File: config.mk
export PLATFORM = ihp-sg13g2
export DESIGN_NAME = module_counter_multimode
export DESIGN_NICKNAME = d
export VERILOG_FILES = /design/src/rtl/counter_pkg.sv /design/src/rtl/module_prescaler.sv /design/src/rtl/module_counter_multimode.sv
export SDC_FILE = /design/constraint.sdc
export NUM_CORES = 1
export LEC_CHECK = 0
export ABC_CLOCK_PERIOD_IN_PS = 3930
export BUFFER_PORTS_ARGS = -buffer_cell sg13g2_buf_4
export CAP_MARGIN = 20
export CORE_ASPECT_RATIO = 1.1
export CORE_MARGIN = 18
export CORE_UTILIZATION = 52
export CTS_CLUSTER_SIZE = 6
export DETAILED_ROUTE_END_ITERATION = 6
export MAX_ROUTING_LAYER = Metal4
export PLACE_DENSITY = 0.69
export SLEW_MARGIN = 40
export SYNTH_ARGS = -nofsm -noshare
export SYNTH_HDL_FRONTEND = slang
export SYNTH_SLANG_ARGS = --single-unit
export TNS_END_PERCENT = 5
File: constraint.sdc
create_clock -name clk -period 3.93 [get_ports clk]
set_clock_uncertainty 0.1 [all_clocks]
set_input_delay 0.393 -clock clk [delete_from_list [all_inputs] [get_ports clk]]
set_output_delay 0.393 -clock clk [all_outputs]
set_load 0.01 [all_outputs]
File: src/rtl/counter_pkg.sv
// Shared types and constants for the multi-mode counter.
package counter_pkg;

  typedef enum logic [1:0] {
    MODE_UP_WRAP   = 2'b00,
    MODE_DOWN_WRAP = 2'b01,
    MODE_UP_SAT    = 2'b10,
    MODE_PINGPONG  = 2'b11
  } mode_t;

  localparam logic DIR_UP   = 1'b0;
  localparam logic DIR_DOWN = 1'b1;

  // Direction implied by the modes whose direction never changes
  function automatic logic fixed_dir(mode_t m);
    return (m == MODE_DOWN_WRAP) ? DIR_DOWN : DIR_UP;
  endfunction

endpackage

File: src/rtl/module_prescaler.sv
// Prescaler: emits a one-clock tick every DIV enabled clocks.
// clear_i restarts the period from zero (used by the counter's load).
module module_prescaler #(
  parameter int DIV = 10
) (
  input  logic clk,
  input  logic rst,
  input  logic en_i,
  input  logic clear_i,
  output logic tick_o
);

  localparam int PW = (DIV > 1) ? $clog2(DIV) : 1;
  localparam logic [PW-1:0] LAST = PW'(DIV - 1);
  localparam logic [PW-1:0] ONE  = PW'(1);

  logic [PW-1:0] cnt;

  // Period counter: 0..DIV-1 while enabled, frozen when disabled
  always_ff @(posedge clk) begin
    if (rst) begin
      cnt <= '0;
    end else if (clear_i) begin
      cnt <= '0;
    end else if (en_i) begin
      if (cnt == LAST) cnt <= '0;
      else             cnt <= cnt + ONE;
    end
  end

  assign tick_o = en_i && (cnt == LAST);

endmodule

File: src/rtl/module_counter_multimode.sv
// Multi-mode prescaled counter: up-wrap, down-wrap, up-saturate and
// ping-pong, with synchronous clamped load and a registered terminal pulse.
// Optional sticky overflow flag enabled by defining COUNTER_OVF_STICKY_EN.
module module_counter_multimode
  import counter_pkg::*;
#(
  parameter int WIDTH   = 6,
  parameter int DIV     = 10,
  parameter int MAX_VAL = 2**WIDTH - 1
) (
  input  logic             clk,
  input  logic             rst,
`ifdef COUNTER_OVF_STICKY_EN
  input  logic             clr_ovf_i,
  output logic             ovf_o,
`endif
  input  logic             en_i,
  input  logic             load_i,
  input  logic [WIDTH-1:0] load_val_i,
  input  logic [1:0]       mode_i,
  output logic [WIDTH-1:0] count_o,
  output logic             tc_o,
  output logic             dir_o
);

  localparam logic [WIDTH-1:0] MAX     = WIDTH'(MAX_VAL);
  localparam logic [WIDTH:0]   MAX_EXT = (WIDTH+1)'(MAX_VAL);
  localparam logic [WIDTH-1:0] ONE     = WIDTH'(1);

  mode_t            mode;
  logic             tick;
  logic [WIDTH-1:0] count_next;
  logic             dir_next;
  logic             tc_next;
  logic             step_down;

  assign mode = mode_t'(mode_i);

  module_prescaler #(
    .DIV(DIV)
  ) u_prescaler (
    .clk     (clk),
    .rst     (rst),
    .en_i    (en_i),
    .clear_i (load_i),
    .tick_o  (tick)
  );

  // Next count/direction/terminal pulse: load beats tick, otherwise hold
  always_comb begin
    count_next = count_o;
    dir_next   = dir_o;
    tc_next    = 1'b0;
    step_down  = 1'b0;
    if (load_i) begin
      count_next = ({1'b0, load_val_i} > MAX_EXT) ? MAX : load_val_i;
      if (mode == MODE_PINGPONG) begin
        if (count_next == MAX)      dir_next = DIR_DOWN;
        else if (count_next == '0)  dir_next = DIR_UP;
      end
    end else if (tick) begin
      unique case (mode)
        MODE_UP_WRAP: begin
          count_next = (count_o == MAX) ? '0 : count_o + ONE;
          dir_next   = fixed_dir(mode);
          tc_next    = (count_next == MAX);
        end
        MODE_DOWN_WRAP: begin
          count_next = (count_o == '0) ? MAX : count_o - ONE;
          dir_next   = fixed_dir(mode);
          tc_next    = (count_next == '0);
        end
        MODE_UP_SAT: begin
          count_next = (count_o == MAX) ? MAX : count_o + ONE;
          dir_next   = fixed_dir(mode);
          tc_next    = (count_o != MAX) && (count_next == MAX);
        end
        MODE_PINGPONG: begin
          if (count_o == MAX)      step_down = 1'b1;
          else if (count_o == '0)  step_down = 1'b0;
          else                     step_down = dir_o;
          count_next = step_down ? count_o - ONE : count_o + ONE;
          if (count_next == MAX)      dir_next = DIR_DOWN;
          else if (count_next == '0)  dir_next = DIR_UP;
          else                        dir_next = step_down;
          tc_next = (count_next == MAX) || (count_next == '0);
        end
      endcase
    end
  end

  // Registered count, direction and terminal-count pulse
  always_ff @(posedge clk) begin
    if (rst) begin
      count_o <= '0;
      dir_o   <= DIR_UP;
      tc_o    <= 1'b0;
    end else begin
      count_o <= count_next;
      dir_o   <= dir_next;
      tc_o    <= tc_next;
    end
  end

`ifdef COUNTER_OVF_STICKY_EN
  // Sticky overflow: set alongside tc_o, set wins over a simultaneous clear
  always_ff @(posedge clk) begin
    if (rst)            ovf_o <= 1'b0;
    else if (tc_next)   ovf_o <= 1'b1;
    else if (clr_ovf_i) ovf_o <= 1'b0;
  end
`endif

endmodule

==> impl_metrics.json, run 1 <==
{
  "numPortBuffers": 19,
  "setup_viol": 0,
  "dieArea_um2": 11070,
  "p_sw_frac": 0.2490,
  "drc": 0,
  "slowest_stage": "dfrbpq_1",
  "ir_worst_vdd_mv": 1.058,
  "worstPathCellList": "buf_1 > and4_1 > a21oi_1 > a21o_1 > a221oi_1 > nand3b_1 > a21oi_2 > nor4_2",
  "tap_cells": 0,
  "hold_depth": 2,
  "wl_per_cell_um": 21.84,
  "cts_setup_buffers": 0,
  "start_kind": "register",
  "cts_resized": 0,
  "placed_cell_area_um2": 2667,
  "area_delta_synth_final_pct": 8.315,
  "fin_tns_setup_ns": 0,
  "worst-r2r-cell-count": 8,
  "synth_area_per_cell_um2": 12.96,
  "chipHeight_um": 108.5,
  "hold_buffers": 0,
  "die_w_um": 101.9,
  "power_density_nw_per_um2": 108.2,
  "clock_sinks": 12,
  "layoutNonFillerInstCount": 226,
  "cts_root_buf": "buf_2",
  "synthFlopType": "dfrbpq_1",
  "drt_iter0_drc": 145,
  "p_comb_frac": 0.258,
  "place_hpwl_um": 4049,
  "h-tree-depth": 1,
  "globalRouteOverflowTotal": 0,
  "start_util": 0.5600,
  "n_antenna_cell": 0,
  "drv_fanout": 0,
  "track_usage": 0.08950,
  "p_int_uw": 218.8,
  "clock_latency_ns": 0.18,
  "switching_power_uw": 72.58,
  "routed_wl_um": 4935,
  "slowest_delay_ns": 0.30,
  "rsz0062_at_grt": "false",
  "worst_setup_path_end_kind": "register",
  "p_seq_frac": 0.601,
  "critPathKind": "reg2reg",
  "grt_pass1_wl_um": 8287,
  "cts_made_buffers": 3,
  "cts_tree": "done",
  "post-route-util": 0.6066,
  "clkTransAtPathRegs_ns": 0.08,
  "drv_cap": 0,
  "worst_slack_ns": 2.208,
  "slew_headroom": 0.8951,
  "ys_ff_latch": 12,
  "route.vias.total": 1433,
  "final_nets": 240,
  "run_status": "completed",
  "syn_inst": 192,
  "boundaryPins": 20,
  "drive_gt1_frac": 0.1283,
  "post-route-period-util": 0.4383,
  "hp-class": "reg2reg",
  "yosysWarnings": 1,
  "arrival_ns": 1.65,
  "place_congestion": 0.6376,
  "ant_nets": 0,
  "fin_crit_ns": 1.722,
  "required_ns": 3.86,
  "reg2reg_slack_ns": 2.21,
  "dp.cells": 223,
  "drt-metal2-wl_um": 2380,
  "worstMarginPinSlew_ns": 0.2630,
  "core_area_um2": 4442,
  "grt_start_max_net_pins": 9,
  "yosysSeqAreaShare": 0.2363,
  "hold_viol": 0,
  "final_max_slew_viol_count": 0,
  "first_global_vias": 1446,
  "multi_input_area_um2": 1593,
  "fin_area_um2": 2694,
  "dr_wl_metal4_um": 247,
  "place_ws_ns": 2.239,
  "crit_fanout": 8,
  "design_power_total_uw": 291.5,
  "p_leak_nw": 120.0,
  "antenna_found_initial": 0,
  "vias_per_cell": 6.341,
  "dr.pass1.iters": 4,
  "rows": 18,
  "clkPwrFrac": 0.141,
  "whs_ns": 0.2324,
  "timing.fmax_ghz": 0.5806,
  "fillers": 255,
  "syn_area_um2": 2488,
  "synth_cell_type_count": 36,
  "wl_metal3_um": 2308,
  "clk_path_buf_depth": 2,
  "seq_area_um2": 587.9
}
-- layer usage --
layer   global-route usage  part of all wire  vias up
Metal5                   -                 0        -
Metal4            0.006477             0.050        0
Metal3              0.1029              0.47       48
Metal2              0.1546              0.48      645
Metal1                   -                 -      740
-- cell families after synthesis --
logic type,share of synthesized area
flops,0.2363
other cells,0.002918
mux,0.007294
buf+inv,0.1204
compound gates,0.1852
simple gates,0.4012
xor+xnor,0.04668
-- power groups by stage --
stage	sequential, mW	clock (mW)	combinational [mW]
2_1_floorplan	0.178	0	0.0603
3_3_place_gp	0.178	0	0.0734
3_5_place_dp	0.178	0	0.0739
4_1_cts	0.175	0.0408	0.0743
5_1_grt	0.176	0.0458	0.0828
6_report	0.175	0.0410	0.0752
-- worst paths after layout --
check / startpoint / to
setup / recovery: count_o[5] / dir_o
hold / removal: u_prescaler.cnt[3] / u_prescaler.cnt[3]
setup reg to reg: count_o[5] / dir_o
hold reg to reg: u_prescaler.cnt[3] / u_prescaler.cnt[3]
-- cell type report --
cell class                      instances  area share
Multi-Input combinational cell        162      0.5912
Tie cell                               12     0.03232
Inverter                                4    0.008081
Sequential cell                        12      0.2182
Timing Repair Buffer                   33      0.1401
Clock buffer                            3     0.01010
-- worst max-delay path, delay by kind of cell, from the launching register on --
kind / cells / cell delay, ns
simple gates: 3 / 0.51
compound gates: 4 / 0.47
buf+inv: 1 / 0.21
flops: 1 / 0.30
-- registers in the layout, summed over array words and instances (netlist names) --
name,count
tc_o,1
count_o,6
dir_o,1
u_prescaler.cnt,4
-- cells in the mapped netlist, types with 3 or more instances --
library cell / n / area share
o21ai_1: 18 / 0.066
or2_1: 4 / 0.015
nand2b_1: 8 / 0.029
nor2b_1: 9 / 0.033
xor2_1: 5 / 0.029
buf_4: 3 / 0.018
nor3_1: 10 / 0.036
inv_1: 4 / 0.0088
nand4_1: 5 / 0.022
a21oi_1: 17 / 0.062
buf_8: 5 / 0.047
nor2_1: 21 / 0.061
a22oi_1: 3 / 0.013
a21o_1: 3 / 0.015
or3_1: 3 / 0.015
nand2_1: 14 / 0.041
xnor2_1: 3 / 0.018
and2_1: 6 / 0.022
dfrbpq_1: 12 / 0.24
nand3_1: 12 / 0.044
nand3b_1: 5 / 0.026
a221oi_1: 3 / 0.018
-- layout by cell type (no fill, tap or decap), types with 2 or more instances in the layout --
| master | netlist | routed |
|---|---|---|
| nor2b_2 | 2 | 2 |
| nand2_1 | 14 | 14 |
| buf_4 | 3 | 19 |
| nand3_1 | 12 | 12 |
| a221oi_1 | 3 | 3 |
| o21ai_1 | 18 | 18 |
| dfrbpq_1 | 12 | 12 |
| buf_1 | 1 | 14 |
| inv_1 | 4 | 4 |
| buf_2 | 2 | 3 |
| and2_1 | 6 | 6 |
| nor2b_1 | 9 | 9 |
| nand4_1 | 5 | 5 |
| xor2_1 | 5 | 5 |
| a21oi_1 | 17 | 17 |
| nor3_1 | 10 | 10 |
| nor2_1 | 21 | 21 |
| xnor2_1 | 3 | 3 |
| or4_1 | 2 | 2 |
| a21o_1 | 3 | 3 |
| or3_1 | 3 | 3 |
| and4_1 | 2 | 2 |
| nand3b_1 | 5 | 5 |
| tiehi | 1 | 12 |
| or2_1 | 4 | 4 |
| a22oi_1 | 3 | 3 |
| nand2b_1 | 8 | 8 |
(Power assumes the default switching activity.)
==> run 2: changes to the inputs <==
Settings changed: ABC_CLOCK_PERIOD_IN_PS 3930 to 1700.
Clock period 3.93 ns to 1.7 ns, I/O delays scaled along.
==> run 2 against run 1 <==
Against the previous run: critical path depth stayed put; cell count is 1.8% higher; highest routed layer unchanged; cell area is 1.1% higher; flip-flop and latch count stayed put; global-route usage is 0.28 points higher; critical endpoint is now count_o[2]; core utilization is 0.69 points higher; sequential share of layout area is 0.25 points lower; largest cell class unchanged; sequential power is 130% higher.
==> impl_metrics.json, run 2 (synthesis results as in run 1) <==
{
  "r2r_end": "count_o[2]",
  "ant_nets": 0,
  "clkPwrFrac": 0.137,
  "first_global_vias": 1463,
  "largest_reg_flops": 6,
  "worst_setup_path_end_kind": "register",
  "routed_wl_um": 5195,
  "route.vias.total": 1492,
  "top_register": "count_o",
  "clock_sinks": 12,
  "run_status": "completed",
  "final_cell_mix": "21 x nor2_1, 19 x buf_4, 18 x o21ai_1",
  "fillers": 257,
  "worstSetupStartpoint": "count_o[5]",
  "boundaryPins": 20,
  "start_util": 0.5600,
  "post-route-util": 0.6136,
  "timing.fmax_ghz": 0.6534,
  "rsz0062_at_grt": "false",
  "area_delta_synth_final_pct": 9.555,
  "final_common_cell": "nor2_1",
  "largestRegisters": "count_o: 6 flops, u_prescaler.cnt: 4 flops",
  "grt_pass1_wl_um": 8697,
  "drive_gt1_frac": 0.1304,
  "crit_fanout": 6,
  "drt_iter0_drc": 149,
  "numPortBuffers": 19,
  "dr.pass1.iters": 4,
  "dieArea_um2": 11070,
  "wl_metal3_um": 2331,
  "core_area_um2": 4442,
  "cts_made_buffers": 3,
  "fin_tns_setup_ns": 0,
  "ir_worst_vdd_mv": 1.864,
  "n_antenna_cell": 0,
  "post-route-period-util": 0.9003,
  "endpoint": "count_o[2]",
  "dr.max_layer_used": "Metal4",
  "multi_input_area_um2": 1593,
  "hold_buffers": 0,
  "p_leak_nw": 116.1,
  "dr_wl_metal4_um": 378,
  "clkTransAtPathRegs_ns": 0.07,
  "final_nets": 244,
  "drt-metal2-wl_um": 2485,
  "place_congestion": 0.6492,
  "worst-r2r-cell-count": 8,
  "final_max_slew_viol_count": 0,
  "p_seq_frac": 0.602,
  "vias_per_cell": 6.487,
  "cts_resized": 0,
  "drc": 0,
  "worstMarginPinSlew_ns": 0.3208,
  "seq_area_um2": 587.9,
  "grt_start_max_net_pins": 9,
  "tap_cells": 0,
  "place_hpwl_um": 4259,
  "critPathKind": "reg2reg",
  "drv_fanout": 0,
  "die_w_um": 101.9,
  "h-tree-depth": 1,
  "cts_root_buf": "buf_2",
  "rows": 18,
  "hp-class": "in2reg",
  "setup_viol": 0,
  "hold_viol": 0,
  "chipHeight_um": 108.5,
  "power_density_nw_per_um2": 247.7,
  "wl_per_cell_um": 22.59,
  "slew_headroom": 0.8721,
  "drv_cap": 0,
  "timing.rr.start": "count_o[5]",
  "p_sw_frac": 0.2473,
  "antenna_found_initial": 0,
  "globalRouteOverflowTotal": 0,
  "reg2reg_slack_ns": 0.17,
  "cts_setup_buffers": 0,
  "p_int_uw": 507.9,
  "track_usage": 0.09234,
  "start_kind": "register",
  "switching_power_uw": 166.9,
  "arrival_ns": 1.46,
  "required_ns": 1.63,
  "fin_crit_ns": 1.531,
  "cts_tree": "done",
  "p_comb_frac": 0.261,
  "clock_latency_ns": 0.17,
  "clk_path_buf_depth": 2
}
run 2: metal layers:
metal,up-vias,track usage
Metal4,0,0
Metal5,-,-
Metal2,684,0.1688
Metal1,746,-
Metal3,62,0.1041
run 2: how the worst min path moves through the flow:
stage / cells after the start / slack (ns) / endpoint / start
final: 3 / 0.09 / count_o[1] / load_val_i[1]
after global routing: 3 / 0.1 / count_o[1] / load_val_i[1]
after CTS: 3 / 0.09 / count_o[1] / load_val_i[1]
after detailed placement: 2 / 0.24 / u_prescaler.cnt[3] / u_prescaler.cnt[3]
after global placement: 2 / 0.21 / u_prescaler.cnt[3] / u_prescaler.cnt[3]
after floorplan: 2 / 0.18 / count_o[1] / load_val_i[1]
run 2: final cells by class:
class                   instances  area share
clock buffers                   3    0.009987
tie cells                      12     0.03196
inverters                       4    0.007989
flip-flops and latches         12      0.2157
multi-input cells             162      0.5846
repair buffers                 37      0.1498
run 2: metrics by stage:
| step | instance area [µm²] | total power [mW] | hold slack, ns | setup WS, ns | cells |
|---|---|---|---|---|---|
| global placement | 2698 | 0.5832 | 0.2078 | 0.2128 | 227 |
| floorplan | 2567 | 0.5511 | 0.1822 | 0.3636 | 203 |
| finish | 2725 | 0.6750 | 0.09363 | 0.1695 | 230 |
| global route | 2725 | 0.7041 | 0.09551 | 0.006453 | 230 |
| detailed placement | 2698 | 0.5863 | 0.2419 | 0.1846 | 227 |
| CTS | 2725 | 0.6749 | 0.09224 | 0.1626 | 230 |
run 2: worst max-delay path, stage by stage, from the launching register on:
cell and delay, ns:
dfrbpq_1 0.27, buf_1 0.15, nand4_1 0.21, nor2_1 0.13, nand3_1 0.11, nor2b_1 0.17, o21ai_1 0.07, a21oi_1 0.05
nor4_1 0.14
run 2: power by group through the flow:
stage          clock network [mW]  logic (mW)  registers [mW]
2_1_floorplan                   0       0.139           0.412
3_3_place_gp                    0       0.169           0.414
3_5_place_dp                    0       0.173           0.414
4_1_cts                    0.0951       0.174           0.406
5_1_grt                     0.104       0.193           0.407
6_report                   0.0925       0.176           0.407
==> run 3: changes to the inputs <==
Settings changed: ABC_CLOCK_PERIOD_IN_PS 1700 to 1450.
Clock period 1.7 ns to 1.45 ns, I/O delays scaled along.
==> run 3 against run 2 <==
Against the previous run: flip-flop and latch count unchanged; sequential share of layout area decreased by 1.1 points; first-iteration DRC count decreased by 19%; die area unchanged; global-route usage increased by 0.68 points; non-clock buffer count increased by 21; hold slack got worse by 0.035 ns; highest routed layer unchanged.
==> impl_metrics.json, run 3 (synthesis results as in run 1) <==
{
  "track_usage": 0.09919,
  "reg2reg_slack_ns": 0.06,
  "largestRegisters": "count_o: 6 flops, u_prescaler.cnt: 4 flops",
  "ir_worst_vdd_mv": 3.764,
  "ant_nets": 0,
  "arrival_ns": 1.33,
  "chipHeight_um": 108.5,
  "start_util": 0.5600,
  "route.vias.total": 1582,
  "hold_depth": 3,
  "timing.fmax_ghz": 0.7213,
  "required_ns": 1.40,
  "cpLargestDelayFamily": "simple AND/OR/NAND/NOR gates",
  "setup_viol": 0,
  "worst-r2r-cell-count": 8,
  "post-route-util": 0.6597,
  "cts_tree": "done",
  "clock_latency_ns": 0.17,
  "drive_gt1_frac": 0.1912,
  "n_antenna_cell": 0,
  "p_leak_nw": 107.4,
  "place_congestion": 0.6525,
  "p_comb_frac": 0.277,
  "final_cell_mix": "30 x buf_1, 20 x nor2_1, 19 x buf_4",
  "hold_buffers": 0,
  "h-tree-depth": 1,
  "clkPwrFrac": 0.135,
  "crit_buf_inv": 1,
  "globalRouteOverflowTotal": 0,
  "fin_tns_setup_ns": 0,
  "antenna_found_initial": 0,
  "drt_iter0_drc": 120,
  "top_register": "count_o",
  "die_w_um": 101.9,
  "largest_reg_flops": 6,
  "design_power_total_uw": 818.8,
  "worstPathCellList": "nor2b_2 > buf_1 > nand4_1 > nand3_1 > and2_1 > and4_1 > o21ai_1 > a21oi_1",
  "crit_fanout": 7,
  "worstMarginPinSlew_ns": 0.2434,
  "drv_cap": 0,
  "grt_start_max_net_pins": 9,
  "clkTransAtPathRegs_ns": 0.07,
  "drc": 0,
  "wl_per_cell_um": 22.80,
  "hold_end": "count_o[2]",
  "clk_path_buf_depth": 2,
  "drt-metal2-wl_um": 2994,
  "area_delta_synth_final_pct": 17.80,
  "power_density_nw_per_um2": 279.4,
  "dieArea_um2": 11070,
  "dr_wl_metal4_um": 192,
  "rsz0062_at_grt": "true",
  "p_seq_frac": 0.587,
  "post-route-period-util": 0.9562,
  "cts_root_buf": "buf_2",
  "place_hpwl_um": 4502,
  "drv_fanout": 0,
  "slowest_stage": "dfrbpq_2",
  "final_nets": 265,
  "cts_made_buffers": 3,
  "run_status": "completed",
  "critPathKind": "reg2reg",
  "boundaryPins": 20,
  "timing.rr.start": "count_o[1]",
  "p_int_uw": 612.2,
  "p_sw_frac": 0.2521,
  "worst_setup_path_end_kind": "register",
  "slowest_delay_ns": 0.25,
  "fillers": 249,
  "hp-class": "in2reg",
  "tap_cells": 0,
  "hp-start": "load_val_i[2]",
  "placed_cell_area_um2": 2765,
  "dr.pass1.iters": 4,
  "fin_area_um2": 2930,
  "switching_power_uw": 206.4,
  "r2r_end": "tc_o",
  "wl_metal3_um": 2535,
  "rows": 18,
  "worst_slack_ns": 0.06356,
  "hold_viol": 0,
  "clock_sinks": 12,
  "fin_crit_ns": 1.386,
  "numPortBuffers": 19,
  "place_ws_ns": 0.03249,
  "core_area_um2": 4442,
  "seq_area_um2": 600.6,
  "first_global_vias": 1559,
  "grt_pass1_wl_um": 9108,
  "routed_wl_um": 5722,
  "start_kind": "register",
  "vias_per_cell": 6.303,
  "final_max_slew_viol_count": 0,
  "slew_headroom": 0.9029,
  "final_common_cell": "buf_1",
  "multi_input_area_um2": 1604
}
run 3: cell types whose count changed in the layout (fill, tap and decap cells not counted):
| cell | delta |
|---|---|
| buf_8 | +1 |
| or2_1 | -1 |
| nand2b_1 | -1 |
| or2_2 | +1 |
| nor2_2 | +1 |
| buf_2 | +7 |
| dfrbpq_2 | +7 |
| nand2b_2 | +1 |
| nor2_1 | -1 |
| dfrbpq_1 | -7 |
| buf_1 | +13 |
run 3: per-layer routing:
metal | part of all wire | global-route usage | vias to the layer above
Metal4 | 0.034 | 0.003022 | 0
Metal1 | - | - | 790
Metal5 | 0 | - | -
Metal2 | 0.52 | 0.1792 | 746
Metal3 | 0.44 | 0.1112 | 46
run 3: worst max path at each step:
stage,from,end,depth (start not counted)
after CTS,dir_o,dir_o,7
after global placement,dir_o,dir_o,7
final,count_o[1],tc_o,8
after floorplan,count_o[1],dir_o,8
after detailed placement,count_o[4],dir_o,8
after global routing,count_o[1],dir_o,7
run 3: area by class of cell:
class	count	share of cell area
clock buffers	3	0.009288
inverters	4	0.007430
multi-input cells	162	0.5474
flip-flops and latches	12	0.2050
tie cells	12	0.02972
repair buffers	58	0.2012
run 3: worst register-to-register path: cells and delay by family, from the launching register on:
family          cells  stage delay, ns
simple gates        5            0.66
flops               1            0.25
compound gates      2            0.15
buf+inv             1            0.10
run 3: power by group through the flow:
stage               Sequential, mW  Clock (mW)  Combinational, mW
floorplan                    0.483           0              0.163
global placement             0.483           0              0.203
detailed placement           0.485           0              0.207
CTS                          0.477       0.113              0.209
global route                 0.481       0.124              0.250
finish                       0.481       0.111              0.227
run 3: per-stage QoR:
step	cells	hold WS (ns)
floorplan	203	0.1572
global placement	235	0.2044
detailed placement	235	0.2268
CTS	238	0.05748
global route	251	0.05707
finish	251	0.05884
run 3: repair_timing:
| item | CTS | global route |
|---|---|---|
| pin swaps | 0 | 6 |
| gates resized for setup | 1 | 13 |
| setup endpoints to repair | 1 | 7 |
| setup buffers | 0 | 13 |
